[config.mk]
export PLATFORM = ihp-sg13g2
export DESIGN_NAME = imem_boot_loader
export DESIGN_NICKNAME = d
export VERILOG_FILES = /design/src/rtl/imem_boot_loader.sv
export SDC_FILE = /design/constraint.sdc
export NUM_CORES = 1
export LEC_CHECK = 0
export BUFFER_PORTS_ARGS = -buffer_cell sg13g2_buf_4
export CAP_MARGIN = 30
export CELL_PAD_IN_SITES_DETAIL_PLACEMENT = 1
export CELL_PAD_IN_SITES_GLOBAL_PLACEMENT = 1
export CORE_MARGIN = 20
export CORE_UTILIZATION = 41
export DETAILED_ROUTE_END_ITERATION = 10
export GPL_ROUTABILITY_DRIVEN = 0
export PLACE_DENSITY_LB_ADDON = 0.12
export SYNTH_ARGS = -nofsm -noshare
export SYNTH_HDL_FRONTEND = slang
export SYNTH_SLANG_ARGS = --single-unit
[constraint.sdc]
create_clock -name clk -period 5.1 [get_ports clk]
set_input_delay 1.275 -clock clk [delete_from_list [all_inputs] [get_ports clk]]
set_output_delay 1.275 -clock clk [all_outputs]
set_load 0.02 [all_outputs]
[src/rtl/imem_boot_loader.sv]
// Boot-stage loader: turns a byte stream (address, word count, payload) into
// instruction-memory writes, holding the core in reset until the image is in.
module imem_boot_loader #(
  parameter int unsigned COUNT_W   = 16,
  parameter int unsigned MAX_WORDS = 256
) (
  input  logic               clk,
  input  logic               reset,
  input  logic               in_valid,
  input  logic [7:0]         in_data,
  output logic               in_ready,
  output logic               imem_we,
  output logic [31:0]        imem_addr,
  output logic [31:0]        imem_wdata,
  output logic               core_reset,
  output logic [31:0]        initial_address,
  output logic               done,
  output logic               err,
  output logic [COUNT_W-1:0] words_loaded
);

  localparam int unsigned CntBytes = COUNT_W / 8;
  localparam logic [7:0]  CntLast  = 8'(CntBytes - 1);

  typedef enum logic [2:0] {StHdrAddr, StHdrCnt, StData, StDone, StError} state_e;

  state_e             r_state, w_state_next;
  logic [7:0]         r_byte_idx;
  logic [31:0]        r_word, r_start;
  logic [COUNT_W-1:0] r_cnt, r_count;
  logic               r_we;
  logic [31:0]        r_addr, r_wdata;
  logic [COUNT_W-1:0] r_words_loaded;

  logic               w_xfer;
  logic [31:0]        w_word;
  logic [COUNT_W-1:0] w_cnt;
  logic               w_word_last, w_cnt_last, w_last_written;

  // Little-endian assembly: each new byte enters at the top and shifts down.
  assign w_xfer         = in_valid & in_ready;
  assign w_word         = 32'({in_data, r_word} >> 8);
  assign w_cnt          = COUNT_W'({in_data, r_cnt} >> 8);
  assign w_word_last    = (r_byte_idx == 8'd3);
  assign w_cnt_last     = (r_byte_idx == CntLast);
  assign w_last_written = r_we && (r_words_loaded == r_count);

  always_ff @(posedge clk) begin
    if (reset) r_state <= StHdrAddr;
    else       r_state <= w_state_next;
  end

  always_comb begin
    w_state_next = r_state;
    case (r_state)
      StHdrAddr: begin
        if (w_xfer && w_word_last) begin
          w_state_next = (w_word[1:0] != 2'b00) ? StError : StHdrCnt;
        end
      end
      StHdrCnt: begin
        if (w_xfer && w_cnt_last) begin
          if (32'(w_cnt) > MAX_WORDS) w_state_next = StError;
          else if (w_cnt == '0)       w_state_next = StDone;
          else                        w_state_next = StData;
        end
      end
      // Leave DATA only once the final write strobe has been on the bus.
      StData:  if (w_last_written) w_state_next = StDone;
      default: w_state_next = r_state;
    endcase
  end

  always_comb begin
    in_ready        = !reset && (r_state == StHdrAddr || r_state == StHdrCnt ||
                                 r_state == StData);
    core_reset      = (r_state != StDone);
    done            = (r_state == StDone);
    err             = (r_state == StError);
    initial_address = (r_state == StDone) ? r_start : 32'd0;
  end

  always_ff @(posedge clk) begin
    if (reset) begin
      r_byte_idx     <= 8'd0;
      r_word         <= 32'd0;
      r_start        <= 32'd0;
      r_cnt          <= '0;
      r_count        <= '0;
      r_we           <= 1'b0;
      r_addr         <= 32'd0;
      r_wdata        <= 32'd0;
      r_words_loaded <= '0;
    end else begin
      r_we <= 1'b0;
      if (w_xfer) begin
        case (r_state)
          StHdrAddr: begin
            r_word <= w_word;
            if (w_word_last) begin
              r_byte_idx <= 8'd0;
              r_start    <= w_word;
            end else begin
              r_byte_idx <= r_byte_idx + 8'd1;
            end
          end
          StHdrCnt: begin
            r_cnt <= w_cnt;
            if (w_cnt_last) begin
              r_byte_idx <= 8'd0;
              r_count    <= w_cnt;
            end else begin
              r_byte_idx <= r_byte_idx + 8'd1;
            end
          end
          StData: begin
            r_word <= w_word;
            if (w_word_last) begin
              r_byte_idx     <= 8'd0;
              r_we           <= 1'b1;
              r_addr         <= r_start + (32'(r_words_loaded) << 2);
              r_wdata        <= w_word;
              r_words_loaded <= r_words_loaded + 1'b1;
            end else begin
              r_byte_idx <= r_byte_idx + 8'd1;
            end
          end
          default: ;
        endcase
      end
    end
  end

  assign imem_we      = r_we;
  assign imem_addr    = r_addr;
  assign imem_wdata   = r_wdata;
  assign words_loaded = r_words_loaded;

endmodule

* Yosys cells after proc, flatten, opt, wreduce, memory -nomap -nowiden
Cells that the tools add are included.
** Storage, ports and cells
- Register bits :: 188
- Output and inout port bits :: 117
** Cells by class
- Add/subtract/negate cells :: 3
- Magnitude comparators :: 1
- Equality and inequality tests :: 11
- Multiplexer cells :: 12
- Bitwise operators :: 3
- Reductions and logical operators :: 21
** Operator list (number)
- adder 32 x 18 -> 32 bit :: 1
- two-way mux 32 bit :: 1
- adder 16 x 1 -> 16 bit, second input constant :: 1
- == test 16 bit :: 1
- greater-than comparator 16 x 9 -> 1 bit, second input constant :: 1
- logical NOT 16 bit :: 1
- two-way mux 8 bit :: 2
- case mux 8 bit (2 select lines) :: 1
- two-way mux 3 bit :: 5
- case mux 3 bit (3 select lines) :: 1
- AND reduction 3 bit :: 3
- adder 8 x 1 -> 8 bit, second input constant :: 1
- == test 8 x 1 -> 1 bit, second input constant :: 1
- == test 8 x 2 -> 1 bit, second input constant :: 1
- == test 3 x 2 -> 1 bit, second input constant :: 2
- inequality test 2 bit, second input constant :: 3
- AND reduction 2 bit :: 3
- logical AND 1 bit :: 4
- AND reduction 4 bit :: 1
- nonzero test 2 bit :: 2
- == test 3 x 1 -> 1 bit, second input constant :: 1
- == test 3 bit, second input constant :: 1
- logical NOT 3 bit :: 1
- inequality test 3 x 2 -> 1 bit, second input constant :: 1
- other kinds (8) :: 11

* Logic depth before layout (Yosys ltp)
Gate-level depths: netlist of the first run.
- Depth in word-level cells :: 8
- Gate-level depth with buffers :: 13

* Least setup slack after synthesis of the first run
No wires, ideal clock.
- Path kind :: input -> output
- Start point :: in reset
- End point :: out in_ready
- Data arrival time :: 1564 ps
- Setup slack :: 2261 ps
- Stages :: 3
- Buffers on the path :: 1
- Path through :: buf_4 -> nor2_2 -> and2_1
** Between the ends
- Longest elaborated chain between the ends :: 2
** RTL lines
- start, declared :: RTL line 8 : input logic reset,
- logical NOT 1 bit :: RTL line 75 : in_ready = !reset && (r_state == StHdrAddr || r_state == StHdrCnt ||
- logical AND 1 bit :: RTL line 75
- end, declared :: RTL line 11 : output logic in_ready,
Every way passes these cells.

* Worst setup path in the final report of the first run
- Start point :: reg r_state[0]
- End point :: out initial_address[29]
** Between the ends
- Longest elaborated chain between the ends :: 2
** RTL lines
- start, declared :: RTL line 27 : state_e r_state, w_state_next;
- start signal, assigned :: RTL line 49 : if (reset) r_state <= StHdrAddr;
- start signal, assigned :: RTL line 50 : else r_state <= w_state_next;
- == test 3 x 2 -> 1 bit :: RTL line 80 : initial_address = (r_state == StDone) ? r_start : 32'd0;
- two-way mux 32 bit :: RTL line 80
- end, declared :: RTL line 16 : output logic [31:0] initial_address,
Every way passes these cells.

==> results of run 1 <==
## flip-flops by register name, summed over array words and instances (netlist names)
signal        count
imem_addr        32
imem_wdata       32
r_start          32
r_word           24
r_count          16
words_loaded     16
r_byte_idx        8
r_cnt             8
r_state           3
imem_we           1
## per-layer routing
layer | vias up | wire [um] | track usage
Metal5 | - | 2 | 0
Metal4 | 2 | 523 | 0.000150
Metal3 | 80 | 17700 | 0.146
Metal2 | 3618 | 21800 | 0.233
Metal1 | 4153 | - | -
## synth_stat cells (10+ instances only)
master / instances
nand2_1: 279
dfrbpq_1: 172
a21oi_1: 153
buf_1: 79
nor2_1: 64
xnor2_1: 44
and2_1: 38
o21ai_1: 36
nand3_1: 24
nor3_1: 23
inv_1: 22
xor2_1: 22
nand4_1: 17
buf_2: 10
## worst max path at each step
stage	to	startpoint	cells after the start	slack (ps)
3_3_place_gp	words_loaded[1]	in_valid	12	1900
4_1_cts	initial_address[29]	r_state[0]	7	1740
3_5_place_dp	words_loaded[1]	reset	12	1790
6_report	initial_address[29]	r_state[0]	7	1790
2_1_floorplan	in_ready	reset	3	2260
5_1_grt	initial_address[17]	r_state[0]	7	1530
## worst min-delay path: cells and delay by family (launching register included)
family	cells	cell delay (ps)
simple gates	1	40
compound gates	1	40
flops	1	180
## report_power, final
part / switching [mW] / internal (mW) / total (mW)
clock network: 0.464 / 0.938 / 1.40
logic: 0.0500 / 0.0135 / 0.0636
registers: 0.00501 / 1.83 / 1.84
## cell type report
type	instances	area, sq um	share of cell area
Multi-Input combinational cell	773	6990	0.336
Tie cell	172	1250	0.0600
Clock buffer	49	1500	0.0723
Sequential cell	172	8430	0.405
Inverter	22	120	0.00575
Timing Repair Buffer	212	2460	0.118
Clock inverter	12	65.3	0.00314
## metrics by stage
stage / worst slack [ps] / area, sq um / power (mW) / util / hold WS [ps]
detailed placement: 1790 / 19200 / 1.92 / 0.489 / 290
global placement: 1900 / 19200 / 1.92 / 0.489 / 284
global route: 1530 / 20800 / 3.39 / 0.529 / 313
floorplan: 2260 / 17700 / 1.89 / - / 281
CTS: 1740 / 20800 / 3.32 / 0.529 / 297
finish: 1790 / 20800 / 3.31 / 0.529 / 293
## kinds of logic (layout without fill, tap and decap cells)
family,count (synthesis),in the layout
AO/OA/AOI/OAI,208,208
XOR/XNOR,66,66
buffers and inverters,126,295
flip-flops,172,172
multiplexers,3,3
other,1,172
AND/OR/NAND/NOR,496,496
==> metrics.yaml, run 1 <==
final_layout_size_suffix_gt1_frac: 0.128
htreeDepth: 5
insertion_delay_ps: 380
syn_inst: 1072
violations: "max-fanout violations"
critPathMaxStageDelay_ps: 500
worstMarginPinSlew_ps: 627
core_sq_um: 39300
maxSlewViolCount: 0
die_w_um: 241
pin_count: 128
max_slew_margin: 0.750
clock_sinks: 172
synth-compound-area-share: 0.118
run_status: "complete, but fails checks"
path_buf_inv: 5
yosys.area.top_type: "dfrbpq_1"
layout_commonest_cell: "nand2_1"
min_path_type: "flop to flop"
drv_fanout: 1
crit_arrival_ps: 2040
fmax_ghz: 0.302
via_count: 7853
drt_iter0_drc: 332
cts.hold.buffers_added: 0
cpMostUsedCell: "buf_1"
clockBufferDepth: 3
diodes: 0
ant_nets: 0
yosys.area.top_type_share: 0.511
required_ps: 3830
grtUsageTotal: 0.0924
syn-mean-instance-area_sq_um: 15.4
fin_tns_setup_ps: 0
drc: 0
reg2reg_depth: 12
finalCritPeriodShare: 0.649
fin_cells: 1412
areaGrowthSynthToFinish_pct: 26.1
end_kind: "output pin"
wl_per_cell_um: 28.4
hold_end: "imem_addr[19]"
setup_viol: 0
grt_pass1_wl_um: 61500
synth_xor_area_frac: 0.0580
drt-pass1-iter-count: 4
grt_max_degree: 17
port_buffers: 127
maxCapViolations: 0
ys_seq_area_frac: 0.511
cp_slowest_cell: "nor3_1"
vias_per_cell: 5.56
ctsRootBufferMaster: "buf_8"
cts_tree: "built"
hp-start: "imem_addr[19]"
netlist_area_sq_um: 16500
min_period_ps: 3310
nWellTaps: 0
wl_um: 40000
die_area_sq_um: 57900
layout.nets: 1413
r2r_slack_ps: 2820
dpl.cell_count: 1351
clock_skew_ps: 6.01
ys_top_cells_by_area: "dfrbpq_1 (51%), nand2_1 (12%), a21oi_1 (8.4%)"
crit_path_cell_trace: "inv_1 -> nor3_1 -> buf_1 -> buf_1 -> buf_1 -> and2_1 -> buf_4"
path_clk_slew_ps: 30
final_cell_mix: "nand2_1 (279), dfrbpq_1 (172), tiehi (172)"
r2r-start: "r_state[2]"
start_util: 0.420
synth-main-ff-cell: "dfrbpq_1"
ys_seq_elements: 172
p_leak_nw: 1140
worst_r2r_endpoint: "words_loaded[1]"
grt_pass1_vias: 8469
yosys_warnings: 1
hold_depth: 2
grt-ovfl-total: 0
antenna_found_initial: 0
grt_setup_unrepaired: "false"
power.density_nw_per_um2: 159
synth_comb_area_leader: "simple AND/OR/NAND/NOR gates"
crit_path_start_kind: "flop"
yosys.cell_types.count: 36
yosys.area_share.simple: 0.244
fillerInstances: 2708
cts_setup_buffers: 0
peakVddDrop_mv: 3.50
row_count: 52
final_hold_viol_count: 0
critPathMaxFanout: 8
numCtsBuffers: 49
die_height_um: 241
cts.repair.resized: 0
synth.area.mux_share: 0.00330
dp_hpwl_um: 31100
crit_type: "flop to output pin"
cp_top_family: "buffers and inverters"
Note: power is estimated with default switching activity, not from simulation.
==> run 2, diff against run 1 <==
==> constraint.sdc (replaced) <==
create_clock -name clk -period 3.5 [get_ports clk]
set_input_delay 0.875 -clock clk [delete_from_list [all_inputs] [get_ports clk]]
set_output_delay 0.875 -clock clk [all_outputs]
set_load 0.02 [all_outputs]
==> run 2 against run 1 <==
Compared with the run above:
- the flow still finishes with violations (max-fanout violations)
- sequential power increased by 46%
- global-route usage decreased by 0.098 points
- power increased by 45%
- first-iteration DRC count increased by 11%
- routed wire length decreased by 1.2%
- die area unchanged
- critical path depth unchanged
- sequential cell count unchanged
- utilization about the same
- combinational power increased by 46%
- clock power increased by 44%
- largest power group unchanged
==> metrics.yaml, run 2 (synthesis results as in run 1) <==
areaGrowthSynthToFinish_pct: 26.2  # about the same
clock_sinks: 172  # unchanged
grt_max_degree: 17  # unchanged
cpMostUsedCell: "buf_1"
start_util: 0.420  # unchanged
drt-pass1-iter-count: 5  # +1
drc: 0  # unchanged
cts_setup_buffers: 0  # unchanged
multi_input_area_sq_um: 6990  # unchanged
port_buffers: 127  # unchanged
cts_tree: "built"
register_area_sq_um: 8430  # unchanged
crit_path_start_kind: "flop"
maxCapViolations: 0  # unchanged
final_cell_mix: "nand2_1 (279), dfrbpq_1 (172), tiehi (172)"
run_status: "complete, but fails checks"
nWellTaps: 0  # unchanged
min_period_ps: 2740
path_buf_inv: 5  # unchanged
critPathMaxStageDelay_ps: 350  # -150 ps
numCtsBuffers: 49  # unchanged
layout_commonest_cell: "nand2_1"
core_sq_um: 39300  # unchanged
power.density_nw_per_um2: 230  # +45%
p_leak_nw: 1140  # +0.27%
dpl.cell_count: 1353  # +0.15%
cp_top_family: "buffers and inverters"
end_kind: "output pin"
drt_iter0_drc: 367  # +11%
dp_hpwl_um: 31200  # +0.23%
htreeDepth: 5  # unchanged
cts.hold.buffers_added: 0  # unchanged
die_area_sq_um: 57900  # unchanged
layout.nets: 1415  # +0.14%
wl_metal3_um: 18000  # +1.2%
worst_r2r_endpoint: "imem_addr[27]"
hp-start: "imem_addr[7]"
grt_pass1_vias: 8538  # +0.81%
grtUsageTotal: 0.0914  # -0.000976
insertion_delay_ps: 370  # about the same
antenna_found_initial: 0  # unchanged
cts.repair.resized: 0  # unchanged
ctsRootBufferMaster: "buf_8"
via_count: 7867  # +0.18%
min_path_type: "flop to flop"
pre_cts_ws_ps: 680  # -1110 ps
total_power_mw: 4.80  # +45%
finalCritPeriodShare: 0.782
row_count: 52  # unchanged
crit_path_cell_trace: "inv_1 -> nor3_1 -> buf_1 -> buf_1 -> buf_1 -> and2_1 -> buf_4"
final_layout_size_suffix_gt1_frac: 0.129  # +0.000526
clock_skew_ps: 5.13  # -0.879 ps
pin_count: 128  # unchanged
cp_slowest_cell: "nor3_1"
fillerInstances: 2686  # -0.81%
crit_arrival_ps: 1860  # -180 ps
maxSlewViolCount: 0  # unchanged
setup_viol: 0  # unchanged
fin_cells: 1414  # +0.14%
r2r_slack_ps: 1220  # -1600 ps
hold_depth: 2  # unchanged
die_height_um: 241  # unchanged
grt_setup_unrepaired: "false"
drv_fanout: 1  # unchanged
violations: "max-fanout violations"
fin_ws_ps: 764  # -1020 ps
fin_tns_setup_ps: 0  # unchanged
fmax_ghz: 0.366
die_w_um: 241  # unchanged
grt-ovfl-total: 0  # unchanged
r2r-start: "words_loaded[6]"
reg2reg_depth: 11  # -1
vias_per_cell: 5.56  # about the same
grt_pass1_wl_um: 60700  # -1.4%
wl_metal2_um: 20800  # -4.4%
crit_type: "flop to output pin"
cp-startpoint: "r_state[0]"
required_ps: 2620  # -1210 ps
final_hold_viol_count: 0  # unchanged
wl_per_cell_um: 28.0  # -1.4%
diodes: 0  # unchanged
path_clk_slew_ps: 30  # about the same
worstMarginPinSlew_ps: 415  # -212 ps
clockBufferDepth: 3  # unchanged
ant_nets: 0  # unchanged
max_slew_margin: 0.835  # +0.0845
critPathMaxFanout: 8  # unchanged
hold_end: "imem_addr[7]"
route.metal4.wl_um: 782  # +50%
whs_ps: 295  # +1.83 ps
peakVddDrop_mv: 6.87  # +96%
wl_um: 39500  # -1.2%
[run 2: stage by stage]
step	instance area (sq um)	util
final	20800	0.529
after global routing	20800	0.529
after CTS	20800	0.529
after detailed placement	19300	0.489
after global placement	19300	0.489
after floorplan	17700	-
[run 2: how the worst max path moves through the flow]
| stage | endpoint | cells after the start |
|---|---|---|
| 5_1_grt | initial_address[27] | 7 |
| 2_1_floorplan | words_loaded[14] | 12 |
| 3_5_place_dp | imem_addr[31] | 11 |
| 4_1_cts | initial_address[24] | 7 |
| 3_3_place_gp | imem_addr[30] | 11 |
| 6_report | initial_address[27] | 7 |
[run 2: metal layers]
| layer | GRT usage | part of all wire |
|---|---|---|
| Metal2 | 0.224 | 0.53 |
| Metal3 | 0.149 | 0.45 |
| Metal4 | 0.000150 | 0.020 |
| Metal5 | 0 | 0 |
[run 2: layout make-up]
type / instances / share of cell area
repair buffers: 214 / 0.119
tie cells: 172 / 0.0599
clock buffers: 49 / 0.0722
clock inverters: 12 / 0.00314
inverters: 22 / 0.00575
multi-input cells: 773 / 0.335
flip-flops and latches: 172 / 0.405
[run 2: worst reg2reg max path, delay by kind of cell, from the launching register on]
| kind | cells | stage delay [ps] |
|---|---|---|
| simple gates | 4 | 620 |
| buf+inv | 2 | 360 |
| flops | 1 | 240 |
| compound gates | 5 | 950 |
[run 2: power breakdown]
| group | total [mW] | internal (mW) | switching, mW |
|---|---|---|---|
| sequential | 2.68 | 2.67 | 0.00713 |
| combinational | 0.0927 | 0.0199 | 0.0727 |
| clock | 2.02 | 1.37 | 0.655 |
==> run 3, diff against run 2 <==
--- a/config.mk
+++ b/config.mk
@@ -5,6 +5,7 @@
 export SDC_FILE = /design/constraint.sdc
 export NUM_CORES = 1
 export LEC_CHECK = 0
+export ABC_AREA = 1
 export BUFFER_PORTS_ARGS = -buffer_cell sg13g2_buf_4
 export CAP_MARGIN = 30
 export CELL_PAD_IN_SITES_DETAIL_PLACEMENT = 1
==> constraint.sdc (replaced) <==
create_clock -name clk -period 2.8 [get_ports clk]
set_input_delay 0.7 -clock clk [delete_from_list [all_inputs] [get_ports clk]]
set_output_delay 0.7 -clock clk [all_outputs]
set_load 0.02 [all_outputs]
==> run 3 against run 2 <==
Compared with the run above:
- the run still ends with max-fanout violations unresolved
- critical endpoint is now imem_addr[29]
- highest routed layer unchanged
- critical path type is now flop to flop
- non-clock buffer count decreased by 4
- largest power group unchanged
- critical path depth increased by 16
- hold slack got worse by 6.4 ps
- die area decreased by 6.9%
- global-route usage decreased by 0.27 points
==> metrics.yaml, run 3 <==
htreeDepth: 5  # unchanged
path_clk_slew_ps: 30  # about the same
yosys.area.top_type: "dfrbpq_1"
wl_um: 36000  # -9.0%
maxCapViolations: 0  # unchanged
grt_pass1_wl_um: 55300  # -8.9%
min_path_type: "flop to flop"
finalCritPeriodShare: 0.865
die_area_sq_um: 53900  # -6.9%
route.metal4.wl_um: 395  # -49%
pre_cts_ws_ps: 92.1  # -588 ps
worstMarginPinSlew_ps: 327  # -88.2 ps
layout.nets: 1367  # -3.4%
grt_max_degree: 17  # unchanged
setup_viol: 0  # unchanged
port_buffers: 127  # unchanged
cp_slowest_cell: "dfrbpq_1"
grt_setup_unrepaired: "false"
whs_ps: 288  # -6.38 ps
vias_per_cell: 5.35  # -3.8%
syn_inst: 981  # -8.5%
wl_metal3_um: 15700  # -13%
diodes: 0  # unchanged
areaGrowthSynthToFinish_pct: 32.4
maxSlewViolCount: 0  # unchanged
max_slew_margin: 0.870  # +0.0352
synth-main-ff-cell: "dfrbpq_1"
die_height_um: 232  # -3.5%
clock_sinks: 172  # unchanged
fmax_ghz: 0.413
grt_pass1_vias: 7809  # -8.5%
clockBufferDepth: 3  # unchanged
row_count: 50  # -3.8%
end_kind: "flop"
cpMostUsedCell: "nand2_1"
path_buf_inv: 2  # -3
ys_seq_area_frac: 0.556  # +0.0455
wl_per_cell_um: 26.3  # -5.8%
crit_arrival_ps: 2670  # +810 ps
antenna_found_initial: 0  # unchanged
crit_path_cell_trace: "nand2_2 -> o21ai_1 -> nand2_1 -> nand2_1 -> nand3_1 -> nand2_1 -> nand3_1 -> nand2_1 -> nand3_1 -> nand2_1 -> nand2_1 -> nand2_1 -> nand2_1 -> nand2_1 -> nand3_1 -> nand2_2 -> nand3_1 -> buf_4 -> nor3_2 -> buf_2 -> a21oi_1 -> nand2b_1 -> a21oi_1"
syn-mean-instance-area_sq_um: 15.4  # +0.33%
ys_top_cells_by_area: "dfrbpq_1 (56%), a21oi_1 (9.6%), o21ai_1 (9.4%)"
maxUsedRoutingLayer: "Metal4"
start_util: 0.418  # -0.00193
min_period_ps: 2420
yosys.area.top_type_share: 0.556  # +0.0455
insertion_delay_ps: 380  # about the same
wl_metal2_um: 19900  # -4.4%
crit_type: "flop to flop"
netlist_area_sq_um: 15200  # -8.2%
fin_ws_ps: 378  # -386 ps
drc: 0  # unchanged
yosys_warnings: 1  # unchanged
power.density_nw_per_um2: 313  # +36%
final_layout_size_suffix_gt1_frac: 0.159  # +0.0301
fin_tns_setup_ps: 0  # unchanged
drt_iter0_drc: 293  # -20%
synthTopCellsByCount: "dfrbpq_1 (172), a21oi_1 (160), o21ai_1 (157)"
peakVddDrop_mv: 8.63  # +26%
run_status: "complete, but fails checks"
via_count: 7311  # -7.1%
yosysMostFrequentCell: "dfrbpq_1"
ctsRootBufferMaster: "buf_8"
final_cell_mix: "dfrbpq_1 (172), tiehi (172), a21oi_1 (160)"
final_hold_viol_count: 0  # unchanged
grt-ovfl-total: 0  # unchanged
critPathMaxStageDelay_ps: 260  # -90 ps
p_leak_nw: 1010  # -12%
core_sq_um: 36300  # -7.8%
dp_hpwl_um: 28800  # -7.8%
violations: "max-fanout violations"
numCtsBuffers: 49  # unchanged
die_w_um: 232  # -3.5%
fin_util: 0.553  # +0.0237
cts_tree: "built"
ys_seq_elements: 172  # unchanged
required_ps: 3040  # +420 ps
drt-pass1-iter-count: 4  # -1
grtUsageTotal: 0.0886  # -0.00275
pin_count: 128  # unchanged
drv_fanout: 1  # unchanged
critPathMaxFanout: 6  # -2
ant_nets: 0  # unchanged
clock_skew_ps: 13.4  # +8.26 ps
yosys.cell_types.count: 27  # -25%
crit_path_start_kind: "flop"
cp_top_family: "simple AND/OR/NAND/NOR gates"
nWellTaps: 0  # unchanged
==> run 3: changes by cell type after synthesis, sizes merged, moves of 9 or more <==
cell and change:
inv +107, nand2b +11, buf -47, nor2b +9, xnor2 -26, or2 -10, and2 -35, nand4 -9
nand2 -166, o21ai +121, xor2 -15
==> run 3: routing by layer <==
| metal | vias to the layer above | track usage |
|---|---|---|
| Metal5 | - | 0 |
| Metal4 | 0 | 0 |
| Metal3 | 55 | 0.141 |
| Metal2 | 3291 | 0.222 |
| Metal1 | 3965 | - |
==> run 3: metrics by stage <==
stage / cells / area, sq um / power (mW)
5_1_grt: 1366 / 20100 / 6.46
4_1_cts: 1363 / 20000 / 6.31
2_1_floorplan: 1152 / 16400 / 3.65
3_5_place_dp: 1302 / 18500 / 3.75
6_report: 1366 / 20100 / 6.27
3_3_place_gp: 1302 / 18500 / 3.75
==> run 3: where the power goes <==
group | internal, mW | switching (mW) | total [mW]
logic | 0.0701 | 0.192 | 0.263
registers | 3.42 | 0.0397 | 3.46
clock network | 1.71 | 0.839 | 2.55
total | 5.20 | 1.07 | 6.27
==> run 3: what timing repair did <==
action	CTS	global route
setup buffers	0	3
setup endpoints to repair	0	4
gates resized for setup	0	0
hold buffers	0	0
==> run 3: area by class of cell <==
type                            instances  area, sq um
Inverter                              129          713
Timing Repair Buffer                  210         2520
Clock buffer                           49         1500
Sequential cell                       172         8430
Clock inverter                         12         65.3
Tie cell                              172         1250
Fill cell                            2484        16200
Multi-Input combinational cell        622         5590
==> run 3: cells by family (layout without fill, tap and decap cells) <==
kind of cell,after synthesis,count (layout),share of synthesized area
buffers and inverters,186,400,0.0746
AOI/OAI and AO/OA,320,320,0.192
DFF,172,172,0.556
and+or+nand+nor,277,277,0.153
other,1,172,0.000479
xor gates and xnor gates,25,25,0.0239
==> run 3: final timing paths <==
path	from	cells after the start	slack, ps	endpoint
max reg2reg	words_loaded[0]	23	380	imem_addr[29]
min	imem_wdata[27]	2	290	imem_wdata[27]
max	words_loaded[0]	23	380	imem_addr[29]
min reg2reg	imem_wdata[27]	2	290	imem_wdata[27]
==> run 3: worst register-to-register path: cells and delay by family (launching register included) <==
family                 cells  stage delay, ps
AO/OA/AOI/OAI              3             310
buffers and inverters      2             250
flip-flops                 1             260
AND/OR/NAND/NOR           18            1510
